--- src/rtl/serial_transmitter.sv ---
// Push-button serial transmitter: start bit, 8 data bits, optional even parity, stop bit.
// Optional parity bit enabled by defining SERIAL_TX_PARITY_EN.
module serial_transmitter #(
    parameter int BIT_PERIOD = 50000000,
    parameter bit LSB_FIRST  = 1'b1
) (
    input  logic       clk,
    input  logic       rst,
    input  logic       send_key,
    input  logic [7:0] data_in,
    output logic       ser_out,
    output logic       busy,
    output logic       done,
    output logic [7:0] LEDS
);

    localparam int CW = (BIT_PERIOD > 2) ? $clog2(BIT_PERIOD) : 1;
    localparam logic [CW-1:0] LAST_CNT = CW'(BIT_PERIOD - 1);

    typedef enum logic [2:0] {
        S_IDLE,
        S_START,
        S_DATA,
`ifdef SERIAL_TX_PARITY_EN
        S_PARITY,
`endif
        S_STOP
    } state_t;

    state_t        state_q, state_d;
    logic          key_meta_q, key_meta_d;
    logic          key_sync_q, key_sync_d;
    logic          key_prev_q, key_prev_d;
    logic [CW-1:0] cnt_q, cnt_d;
    logic [2:0]    bit_idx_q, bit_idx_d;
    logic [7:0]    shift_q, shift_d;
`ifdef SERIAL_TX_PARITY_EN
    logic          parity_q, parity_d;
`endif

    logic press;
    logic bit_end;

    // Key is active-low, so a press is a falling edge of the synchronized level.
    assign press   = key_prev_q & ~key_sync_q;
    assign bit_end = (cnt_q == LAST_CNT);

    // NOTE: state registers use non-blocking assignments only; all next-state math lives in always_comb.
    always_ff @(posedge clk) begin
        if (rst) begin
            state_q    <= S_IDLE;
            key_meta_q <= 1'b1;
            key_sync_q <= 1'b1;
            key_prev_q <= 1'b1;
            cnt_q      <= '0;
            bit_idx_q  <= '0;
            shift_q    <= '0;
`ifdef SERIAL_TX_PARITY_EN
            parity_q   <= 1'b0;
`endif
        end else begin
            state_q    <= state_d;
            key_meta_q <= key_meta_d;
            key_sync_q <= key_sync_d;
            key_prev_q <= key_prev_d;
            cnt_q      <= cnt_d;
            bit_idx_q  <= bit_idx_d;
            shift_q    <= shift_d;
`ifdef SERIAL_TX_PARITY_EN
            parity_q   <= parity_d;
`endif
        end
    end

    // NOTE: every signal gets a default at the top of the block so no latch can be inferred.
    always_comb begin
        state_d    = state_q;
        key_meta_d = send_key;
        key_sync_d = key_meta_q;
        key_prev_d = key_sync_q;
        cnt_d      = (state_q == S_IDLE || bit_end) ? '0 : cnt_q + 1'b1;
        bit_idx_d  = bit_idx_q;
        shift_d    = shift_q;
`ifdef SERIAL_TX_PARITY_EN
        parity_d   = parity_q;
`endif
        case (state_q)
            S_IDLE: begin
                if (press) begin
                    shift_d   = data_in;
                    bit_idx_d = '0;
`ifdef SERIAL_TX_PARITY_EN
                    parity_d  = ^data_in;
`endif
                    state_d   = S_START;
                end
            end
            S_START: begin
                if (bit_end) state_d = S_DATA;
            end
            S_DATA: begin
                if (bit_end) begin
                    shift_d   = LSB_FIRST ? {1'b0, shift_q[7:1]} : {shift_q[6:0], 1'b0};
                    bit_idx_d = bit_idx_q + 3'd1;
                    if (bit_idx_q == 3'd7) begin
`ifdef SERIAL_TX_PARITY_EN
                        state_d = S_PARITY;
`else
                        state_d = S_STOP;
`endif
                    end
                end
            end
`ifdef SERIAL_TX_PARITY_EN
            S_PARITY: begin
                if (bit_end) state_d = S_STOP;
            end
`endif
            S_STOP: begin
                if (bit_end) state_d = S_IDLE;
            end
            default: state_d = S_IDLE;
        endcase
    end

    always_comb begin
        ser_out = 1'b1;
        busy    = (state_q != S_IDLE);
        done    = 1'b0;
        case (state_q)
            S_START:  ser_out = 1'b0;
            S_DATA:   ser_out = LSB_FIRST ? shift_q[0] : shift_q[7];
`ifdef SERIAL_TX_PARITY_EN
            S_PARITY: ser_out = parity_q;
`endif
            S_STOP:   done = bit_end;
            default:  ser_out = 1'b1;
        endcase
    end

    assign LEDS = shift_q;

endmodule

--- config.mk ---
export PLATFORM = ihp-sg13g2
export DESIGN_NAME = serial_transmitter
export DESIGN_NICKNAME = d
export VERILOG_FILES = /design/src/rtl/serial_transmitter.sv
export SDC_FILE = /design/constraint.sdc
export NUM_CORES = 1
export LEC_CHECK = 0
export BUFFER_PORTS_ARGS = -buffer_cell sg13g2_buf_1
export CORE_ASPECT_RATIO = 1.2
export CORE_MARGIN = 17
export CORE_UTILIZATION = 53
export CTS_CLUSTER_SIZE = 8
export DETAILED_ROUTE_END_ITERATION = 6
export PLACE_DENSITY = 0.78
export SYNTH_ARGS = -nofsm -noshare
export SYNTH_HDL_FRONTEND = slang
export SYNTH_SLANG_ARGS = --single-unit
--- constraint.sdc ---
create_clock -name clk -period 1.2 [get_ports clk]
set_input_delay 0.12 -clock clk [delete_from_list [all_inputs] [get_ports clk]]
set_output_delay 0.12 -clock clk [all_outputs]
set_load 0.02 [all_outputs]
After elaboration in Yosys (flattened, before gate mapping)

Index checks and enable logic that the tools add are counted.

Input port bits: 11
Output and inout port bits: 11
Word-level logic and storage cells: 42
Flip-flop bits (word level): 43

Eq/ne operators: 10
Bitwise operators: 2
Mux-type cells: 14
Reductions and logical operators: 7
$add $sub $neg: 2

Operator list:

| operator                                            | count |
|---|---|
| adder 26 x 1 -> 26 bit, second input constant       | 1 |
| equality test 26 bit, second input constant         | 1 |
| two-way mux 3 bit                                   | 7 |
| two-way mux 8 bit                                   | 2 |
| one-hot mux 8 bit (2 select lines)                  | 1 |
| one-hot mux 3 bit (4 select lines)                  | 1 |
| != test 2 bit, second input constant                | 5 |
| equality test 3 x 2 -> 1 bit, second input constant | 2 |
| one-hot mux 3 bit (2 select lines)                  | 1 |
| AND reduction 5 bit                                 | 1 |
| adder 3 x 1 -> 3 bit, second input constant         | 1 |
| equality test 3 x 1 -> 1 bit, second input constant | 1 |
| equality test 3 bit, second input constant          | 1 |
| zero test 3 bit                                     | 1 |
| AND reduction 3 bit                                 | 1 |
| nonzero test 3 bit                                  | 1 |
| one-hot mux 1 bit (2 select lines)                  | 1 |
| nonzero test 2 bit                                  | 1 |
| OR reduction 2 bit                                  | 1 |
| bitwise AND 1 bit                                   | 1 |
| logical OR 1 bit                                    | 1 |
| two-way mux 1 bit                                   | 1 |
| NOT 1 bit                                           | 1 |

Logic depth before layout (Yosys ltp)

Gate-level depths: netlist (run 1).

Word-level depth: 4
Gate-level depth with buffers: 8
Depth with buffers taken out: 5

Worst setup path after synthesis (run 1)

OpenSTA, ideal clock, no wires.

Path kind: register to register
Start: register cnt_q[12]
End: register cnt_q[12]
Path slack: -9 ps
Library setup time: 121 ps
Period minus slack after synthesis: 1209 ps
Stages on the path, launching flop included: 9
Data arrival time: 1088 ps
Buffers on the path: 3
Cell sequence: dfrbpq_1 > and4_1 > buf_4 > and4_1 > and3_2 > or3_1 > buf_8 > buf_8 > nor2_1

Longest elaborated chain between the ends: 3
Elaborated cells between the ends (all ways): 4
Classes of those cells: add/sub: 1; eq/ne: 1; reduce/logical: 2

Ends and longest elaborated chain:

| element                                                                        | line | RTL |
|---|---|---|
| start, declared                                                                | 34   | `logic [CW-1:0] cnt_q, cnt_d;` |
| start signal, assigned                                                         | 66   | `cnt_q <= cnt_d;` |
| parallel branches: the longest is 3 deep, another holds adder 26 x 1 -> 26 bit | n/a  |  |

Parallel ways; which one is timed is not known.
A chain may end at the register's enable or synchronous reset.

Final worst setup path (run 1)

Start: register cnt_q[11]
End: output done

Longest elaborated chain between the ends: 2

Ends and longest elaborated chain:

| element              | line | RTL |
|---|---|---|
| equality test 26 bit | 46   | `assign bit_end = (cnt_q == LAST_CNT);` |
| two-way mux 1 bit    | 130  | `case (state_q)` |
| end, declared        | 13   | `output logic done,` |

No other way between the ends.

==> results.md, run 1 <==
* Seq/Total Area, Yosys at about 52%
* First-pass detailed-route iteration total at 4
* Initial antenna violation count at 0
* Largest family of logic cells by synthesized area: simple AND/OR/NAND/NOR gates
* Dpl cells at about 320
* Peak supply drop at between 5 and 6 mV
* Wirelength per Cell at around 19 µm
* Clk buf depth at 2
* Ys Warns at 1
* Synth Instances at between 200 and 250
* Simple-gate share of the synthesized area at 27.9%
* # DRC at 0
* H-tree levels at 3
* Chip width at approximately 110 µm
* Pins over their fanout limit at 0
* Vias in the first global route at between 1,500 and 2,000
* Final period util at 115%
* Clock transition at path regs at roughly 40 ps
* Area of the core at about 7100 µm²
* Die H at around 130 µm
* Share of layout cells above drive strength 1 at roughly 14%
* Root Driver: buf_4
* DP HPWL at 4.81 mm
* Clock insertion delay at the later pin of the skew report at roughly 230 ps
* Required time worst endpoint at around 1100 ps
* Post-route insts no fill at roughly 350
* First-pass GRT wire length at between 10 and 15 mm
* Minimum clock period after layout at roughly 1400 ps
* Slew Viols, Final at 0
* PnR worst setup slack at -186 ps
* FP Rows at 24
* Setup crit end kind: output port
* Unique cell type count in the Yosys netlist at 32
* Clock tree sinks at 42
* Compound-Gate Fraction of Synth Area at about 5%
* Normalized max-slew margin at between 90% and 100%
* Final instance area at slightly above 5000 µm²
* Crit path DAT at 1270 ps
* Drt total wl at 6.41 mm
* RSZ-0062 raised after global routing: true
* Drt via density at 5.39
* CTS tree: built
* DRT iter0 DRCs at 160
* Run status: complete, but fails checks
* Antenna viol nets, final at 0
* Pwr Density at 518 nW/µm²
* Placed cell areas at 4610 µm²
* Worst slew pin tran at roughly 170 ps
* # Taps at 0
* Placement Setup Slack at -73.7 ps
* CP Launch Type: flop
* Setup-failing EPs final at 38
* GR Overflow Total at 0
* Crit-path max FO at 2
* Top-area cell type share of the netlist area at 52.5%
* Synth top area cells: dfrbpq_1 (52%), xor2_1 (6.7%), nor2_1 (5.7%)
* Final clock skew at ~5.0 ps
* GP Congestion at between 0.4 and 0.5
* Final setup TNS at -3380 ps
* Post-synthesis register bit count at 42
* Post-synthesis mux area share at 0.463%
* XOR/XNOR share of the synthesized area at under 10%
* IO buf count at 21
* Initial core utilization at 55.3%
* Mapped cell area at around 4000 µm²
* Total GRT Usage at 6.79%
* Area grow syn2layout at 28.9%
* Yosys top cell by area: dfrbpq_1
* CTS Buf Count at 9
* Min-Delay Path Class: in -> reg
* Failing checks: setup timing
* Most used DFF post-synth: dfrbpq_1
* Ant diodes at 0
* Commonest cells in the netlist: dfrbpq_1 (42), nor2_1 (31), nor3_1 (18), xor2_1 (18)
* Max Fclk at slightly above 700 MHz
* Final design utilization at a little under three quarters
* Mean post-synth cell area at between 15 and 20 µm²
* Max_cap viols at 0
* Final nets at approximately 350
* Hold Violations, Final at 0
* Most frequent cell after synthesis: dfrbpq_1
* Via count at 1,866
* Ports at 22
* Critical path class: reg -> out
* Largest net degree at the start of global routing at 9
* Leak Pwr at roughly 150 nW
* Die area at 14,400 µm²
## kinds of logic after synthesis
family	after synthesis
other cells	1
xor+xnor	25
flops	42
compound gates	16
simple gates	119
buf+inv	17
mux	1
## through the flow
stage | hold slack, ps | total power, mW
finish | 53.3 | 2.62
global route | 30.7 | 2.71
CTS | 39.2 | 2.63
detailed placement | 282 | 2.02
global placement | 280 | 2.02
floorplan | 225 | 2.00
## metal layers
metal / wire (µm) / global-route usage [%] / vias to the layer above
Metal1: - / - / 1004
Metal2: 3560 / 19.2 / 802
Metal3: 2550 / 9.10 / 60
Metal4: 300 / 0.168 / 0
Metal5: 0 / 0 / -
## power breakdown
part | internal, mW | switching [mW] | total [mW]
Sequential | 1.90 | 0.00960 | 1.91
Combinational | 0.0383 | 0.0585 | 0.0968
Clock | 0.290 | 0.321 | 0.612
## sequential cells by signal (all words and copies together), names as in the netlist
signal / flops
bit_idx_q: 3
state_q: 2
key_meta_q: 1
key_prev_d: 1
LEDS: 8
cnt_q: 26
key_prev_q: 1
## path summary, 6_finish.rpt
| check | startpoint | to | slack (ps) | cells past startpoint |
|---|---|---|---|---|
| setup / recovery | cnt_q[11]$_SDFF_PP0_ | done | -190 | 7 |
| hold / removal | send_key | key_meta_q$_SDFF_PP1_ | 50 | 2 |
| setup reg to reg | cnt_q[11]$_SDFF_PP0_ | cnt_q[2]$_SDFF_PP0_ | -120 | 9 |
| hold reg to reg | key_meta_q$_SDFF_PP1_ | key_prev_d$_SDFF_PP1_ | 300 | 1 |
## cell usage in the layout, fill, tap and decap left out, drive strengths merged
cell	count
xnor2	7
nand2b	2
nor4	3
o21ai	1
nor2	34
and3	3
inv	14
and4	5
mux2	1
a22oi	1
a21o	1
buf	87
nor2b	3
dfrbpq	42
nand3	13
nand4	8
a221oi	9
or4	1
or3	1
nand2	12
tiehi	42
or2	3
nor3	18
and2	13
a21oi	4
xor2	18
## area by class of cell
cell class / instances / area (µm²)
fillers: 330 / 2040
repair buffers: 78 / 753
multi-input cells: 161 / 1730
flip-flops and latches: 42 / 2060
tie cells: 42 / 305
clock inverters: 6 / 32.7
clock buffers: 9 / 131
inverters: 8 / 43.5
## critical path: stages (launching register included)
cell and delay (ps):
dfrbpq_1 180, or4_1 210, nor4_2 100, buf_1 110, and3_2 150, and2_2 110, and2_1 110, buf_8 80
## repair_timing
| item | CTS | global route |
|---|---|---|
| pin swaps | 22 | 6 |
| endpoints found under the setup margin | 37 | 41 |
| setup buffers | 10 | 3 |
| gates resized for setup | 21 | 9 |
| hold buffers | 0 | 0 |
No activity file was read; power rests on OpenSTA's default activity.
==> run 2: changes to the inputs <==
- ABC_AREA: unset -> 1
- CORE_UTILIZATION: 53 -> 52
- PLACE_DENSITY: 0.78 -> 0.77
==> run 2 against run 1 <==
Net effect:
- the run still ends with setup timing unresolved
- register-to-register slack got worse by 230 ps
- sequential share of layout area fell by 1.3 points
- flip-flop and latch count did not move
- synthesized cell count up 8.1%
- highest routed layer is now Metal5
==> results.md, run 2 <==
* Min-Delay Path Class: in -> reg
* Ant diodes at 0
* Critical path class: reg -> out
* CP Launch Type: flop
* Switching Fraction at between 10% and 20%
* Clock transition at path regs at 40 ps
* Clock insertion delay at the later pin of the skew report at 220 ps
* Metal2 global-route usage at between 15 and 20%
* Cell Int Power at approximately 2.3 mW
* Mapped cell area at 3670 µm²
* FP Rows at 23
* WHS Path Cells at 2
* # DRC at 0
* First-pass detailed-route iteration total at 4
* Commonest cells after routing, fill and taps aside: buf_1 (80), tiehi (42), dfrbpq_1 (41)
* Pwr Density at 522 nW/µm²
* Max Fclk at between 600 and 700 MHz
* Commonest non-fill, non-tap cell in the layout: buf_1
* Synth Instances at about 240
* Worst slew pin tran at between 150 and 200 ps
* H-tree levels at 3
* Crit-path max FO at 2
* Most used DFF post-synth: dfrbpq_1
* Hold Startpoint: send_key
* DRT iter0 DRCs at between 100 and 150
* Yosys top cell by area: dfrbpq_1
* Crit path DAT at about 1500 ps
* Ports at 22
* Area grow syn2layout at 42.0%
* Most frequent cell after synthesis: dfrbpq_1
* RSZ-0062 raised after global routing: true
* Reg2Reg Setup Slack at -350 ps
* Clock power share at a little under a quarter
* Fillers at between 200 and 300
* Die area at 13,900 µm²
* Slew Viols, Final at 0
* Hold Path Sink: key_meta_q$_SDFF_PP1_
* Hold Violations, Final at 0
* Clk buf depth at 2
* Largest net degree at the start of global routing at 9
* Ys Warns at 1
* Final nets at just under 400
* Vias in the first global route at approximately 1,900
* Top-area cell type share of the netlist area at a little under three fifths
* Antenna viol nets, final at 0
* Failing checks: setup timing
* Initial core utilization at between 50% and 60%
* Mean post-synth cell area at roughly 15 µm²
* Psw at ~440 µW
* PnR worst setup slack at -382 ps
* Required time worst endpoint at approximately 1100 ps
* Setup crit end kind: output port
* Hold slack at ~60 ps
* Leak Pwr at approximately 120 nW
* Drt via density at approximately 4.9
* First-pass GRT wire length at roughly 11 mm
* Via count at around 1,900
* Final setup TNS at -10,840 ps
* Placed cell areas at 4710 µm²
* Total power at between 2 and 3 mW
* Critical R2R Launch: cnt_q[1]$_SDFF_PP0_
* # Taps at 0
* DP HPWL at between 4 and 5 mm
* GP Congestion at between 0.4 and 0.5
* Metal3 GRT Util at about a tenth
* Final period util at 132%
* Synth top area cells: dfrbpq_1 (56%), nor2_1 (6.5%), nor3_1 (6.2%)
* Final clock skew at about 4.2 ps
* Placement Setup Slack at -289 ps
* Grt Metal4 use at 0%
* Max reg flops at 26
* Setup-failing EPs final at 40
* Combinational share of power at 6.8%
* Drt total wl at 6.65 mm
* # hold bufs at CTS at 0
* Share of layout cells above drive strength 1 at 21.9%
* Pins over their fanout limit at 0
* Worst R2R Path Depth at 12
* Wirelength per Cell at 17.1 µm
* Normalized max-slew margin at between 90 and 100%
* Chip width at 111 µm
* Total GRT Usage at slightly below 7%
* Flop pwr share at a little over two thirds
* Run status: complete, but fails checks
* Unique cell type count in the Yosys netlist at 22
* CTS Buf Count at 9
* Peak supply drop at 3.92 mV
* IO buf count at 21
* Seq/Total Area, Yosys at a little under three fifths
* Minimum clock period after layout at around 1600 ps
* Top Usage Layer GRT: Metal2
* Final instance area at roughly 5200 µm²
* Die H at 126 µm
* Area of the core at around 6600 µm²
* Max_cap viols at 0
* CTS tree: built
* Post-synthesis register bit count at 42
* Root Driver: buf_4
* Initial antenna violation count at 0
* Clock tree sinks at 42
* Largest Register: cnt_q
* GR Overflow Total at 0
* Commonest cells in the netlist: dfrbpq_1 (42), inv_1 (34), nor2_1 (33), nor3_1 (25), nand2_1 (23)
* Worst reg2reg endpoint: cnt_q[22]$_SDFF_PP0_
==> run 2: cell count changes in the layout (fill, tap and decap cells not counted), sizes merged, moves of 9 or more <==
cell	previous run	this run
inv	14	41
buf	87	107
o21ai	1	19
xor2	18	0
a21oi	4	16
nand2	12	24
nand2b	2	13
nor3	18	29
and2	13	3
a221oi	9	0
==> run 2: worst max-delay path, stage by stage, from the launching register on <==
cell and delay [ps]:
dfrbpq_1 190, nand3_1 130, nor3_2 120, and2_2 140
nand2_2 50, nor2_2 60, nand4_1 140, buf_2 130
nand2b_1 110, nor2_2 70, buf_2 110
==> run 2: cells by family (layout without fill, tap and decap cells) <==
group / count (synthesis) / in the layout / share of synthesized area (%)
simple gates: 120 / 120 / 28.3
compound gates: 36 / 36 / 8.95
flops: 42 / 42 / 56.1
buf+inv: 40 / 148 / 6.43
other cells: 1 / 42 / 0.198
==> run 2: worst max-delay path by stage <==
stage,start,to,slack (ps)
finish,cnt_q[1]$_SDFF_PP0_,done,-380
global route,cnt_q[1]$_SDFF_PP0_,done,-510
CTS,cnt_q[1]$_SDFF_PP0_,done,-320
detailed placement,cnt_q[1]$_SDFF_PP0_,cnt_q[25]$_SDFF_PP0_,-290
global placement,cnt_q[2]$_SDFF_PP0_,cnt_q[24]$_SDFF_PP0_,-220
floorplan,cnt_q[1]$_SDFF_PP0_,cnt_q[25]$_SDFF_PP0_,-310
==> run 2: per-layer routing <==
metal   up-vias  routed length [µm]
Metal5        -                   6
Metal4        2                 160
Metal3       41                2580
Metal2      796                3910
Metal1     1060                   -
==> run 2: power by group through the flow <==
stage | combinational, mW | clock [mW] | sequential, mW
after floorplan | 0.0933 | 0 | 1.95
after global placement | 0.152 | 0 | 1.94
after detailed placement | 0.155 | 0 | 1.94
after CTS | 0.180 | 0.630 | 1.92
after global routing | 0.201 | 0.695 | 1.92
final | 0.184 | 0.616 | 1.92
==> run 2: timing repair <==
action                                 in CTS  in global routing
endpoints found under the hold margin       0                  0
resized for setup                          23                 12
setup buffers                              18                  7
setup endpoints to repair                  40                 40
pin swaps                                   5                  3
==> run 2: layout make-up <==
cell class	count	area, µm²	share of cell area (%)
repair buffers	98	860	16.5
multi-input cells	156	1620	31.1
flip-flops and latches	42	2060	39.5
clock inverters	6	32.7	0.627
tie cells	42	305	5.85
clock buffers	9	131	2.51
inverters	35	201	3.87
==> run 2: through the flow <==
| step | instances | utilization [%] |
|---|---|---|
| 5_1_grt | 388 | 78.5 |
| 2_1_floorplan | 280 | - |
| 3_5_place_dp | 351 | 71.0 |
| 6_report | 388 | 78.5 |
| 3_3_place_gp | 351 | 71.0 |
| 4_1_cts | 383 | 77.4 |
==> run 3: changes to the inputs <==
==> constraint.sdc (replaced) <==
create_clock -name clk -period 1.2 [get_ports clk]
set_input_delay 0 -clock clk [delete_from_list [all_inputs] [get_ports clk]]
set_output_delay 0 -clock clk [all_outputs]
set_load 0.02 [all_outputs]
==> run 3 against run 2 <==
Net effect:
- the flow still finishes with violations (setup timing)
- sequential power is essentially flat
- flip-flop and latch count is the same
- sequential share of layout area shrank 0.71 points
- combinational power shrank 4%
- core utilization grew 1.6 points
- routed wire length grew 12%
- critical path type is now reg -> reg
- critical endpoint is now LEDS[4]$_SDFFE_PP0P_
- largest cell class unchanged
- largest power group unchanged
==> results.md, run 3 (synthesized netlist as in run 2, its figures left out) <==
* H-tree levels at 3
* Ant diodes at 0
* PnR worst setup slack at -414 ps
* Clock transition at path regs at about 50 ps
* Clock tree sinks at 42
* Failing checks: setup timing
* Crit-path max FO at 8
* GP Congestion at 0.472
* Drt total wl at between 7 and 8 mm
* First-pass GRT wire length at approximately 12 mm
* Placement Setup Slack at -317 ps
* Chip width at ~110 µm
* Area of the core at around 6600 µm²
* IO buf count at 21
* Peak supply drop at around 5.6 mV
* First-pass detailed-route iteration total at 4
* Post-route insts no fill at 404
* Max Fclk at roughly 620 MHz
* Required time worst endpoint at ~1300 ps
* FP Rows at 23
* DRT iter0 DRCs at 87
* Max_cap viols at 0
* Hold slack at approximately 14 ps
* Reg area at 2060 µm²
* Die area at roughly 14,000 µm²
* CP Launch Type: flop
* Wirelength per Cell at roughly 18 µm
* Crit path DAT at 1720 ps
* Ports at 22
* Die H at 126 µm
* Multi-input gate area in the final layout at approximately 1600 µm²
* Worst slew pin tran at approximately 180 ps
* Clock insertion delay at the later pin of the skew report at between 200 and 250 ps
* Root Driver: buf_4
* Largest Register: cnt_q
* Minimum clock period after layout at about 1600 ps
* Antenna viol nets, final at 0
* Share of layout cells above drive strength 1 at 20.8%
* CTS tree: built
* Clk buf depth at 2
* Final design utilization at 80.1%
* Max reg flops at 26
* Dpl cells at 350
* Setup crit end kind: flop
* Pwr Density at 512 nW/µm²
* Area grow syn2layout at 44.9%
* Hold Violations, Final at 0
* Drt via density at roughly 5
* Run status: complete, but fails checks
* Critical path class: reg -> reg
* Total GRT Usage at slightly below 8%
* Pins over their fanout limit at 0
* DP HPWL at a little under 5 mm
* Slew Viols, Final at 0
* Leak Pwr at between 100 and 150 nW
* Min-Delay Path Class: in -> reg
* CTS Buf Count at 9
* # Taps at 0
* Vias in the first global route at between 1,500 and 2,000
* Initial antenna violation count at 0
* Largest net degree at the start of global routing at 9
* GR Overflow Total at 0
* Commonest cells after routing, fill and taps aside: buf_1 (95), tiehi (42), dfrbpq_1 (39)
* RSZ-0062 raised after global routing: true
* Setup-failing EPs final at 40
* Commonest non-fill, non-tap cell in the layout: buf_1
* Initial core utilization at around 55%
* Via count at 2,023
* Final clock skew at 5.52 ps
* Normalized max-slew margin at approximately 90%
* Fillers at ~260
* # DRC at 0
* Final period util at 134%
* Final nets at a little over 400
## run 3: cell count changes in the layout (fill, tap and decap cells not counted), sizes merged
cell,delta
dlygate4sd3,+4
buf,+12
## run 3: report_power, final
group / internal (mW) / switching (mW)
logic: 0.0692 / 0.107
clock network: 0.291 / 0.334
registers: 1.91 / 0.00950
## run 3: routing by layer
layer	vias up	GRT usage (%)	routed length (µm)
Metal5	-	0	0
Metal4	0	0.173	385
Metal3	63	10.1	2740
Metal2	867	22.3	4300
Metal1	1093	-	-
## run 3: repair_timing
item / 4_1_cts / 5_1_grt
hold buffers: 4 / 0
gates resized for setup: 14 / 16
endpoints found under the hold margin: 5 / 0
setup endpoints to repair: 40 / 40
setup buffers: 34 / 11
pin swaps: 7 / 12
## run 3: final timing paths
path,depth (start not counted),start,to,slack (ps)
min,3,data_in[1],LEDS[1]$_SDFFE_PP0P_,10
max reg2reg,13,cnt_q[0]$_SDFF_PP0_,LEDS[4]$_SDFFE_PP0P_,-410
min reg2reg,1,key_meta_q$_SDFF_PP1_,key_prev_d$_SDFF_PP1_,270
max,13,cnt_q[0]$_SDFF_PP0_,LEDS[4]$_SDFFE_PP0P_,-410
## run 3: per-stage QoR
stage | TNS, ps | power [mW] | instance area, µm²
global placement | -6340 | 2.09 | 4700
CTS | -7170 | 2.72 | 5210
floorplan | -5260 | 2.05 | 4180
detailed placement | -7240 | 2.10 | 4700
finish | -13530 | 2.72 | 5310
global route | -18010 | 2.82 | 5310
## run 3: critical path: stages, from the launching register on
cell,delay [ps]
dfrbpq_2,200
nand3_1,130
nor3_2,130
buf_1,110
and2_2,110
nand2_2,50
nor2_2,60
nand4_1,130
buf_1,110
nand2b_2,110
nand2_2,90
buf_8,110
o21ai_1,70
a21oi_2,70
## run 3: cell type report
cell class,count,share of cell area [%]
sequential,42,38.8
multi-input combinational,156,30.2
timing repair buffer,114,18.4
tie,42,5.74
inverter,35,3.79
clock buffer,9,2.46
clock inverter,6,0.615
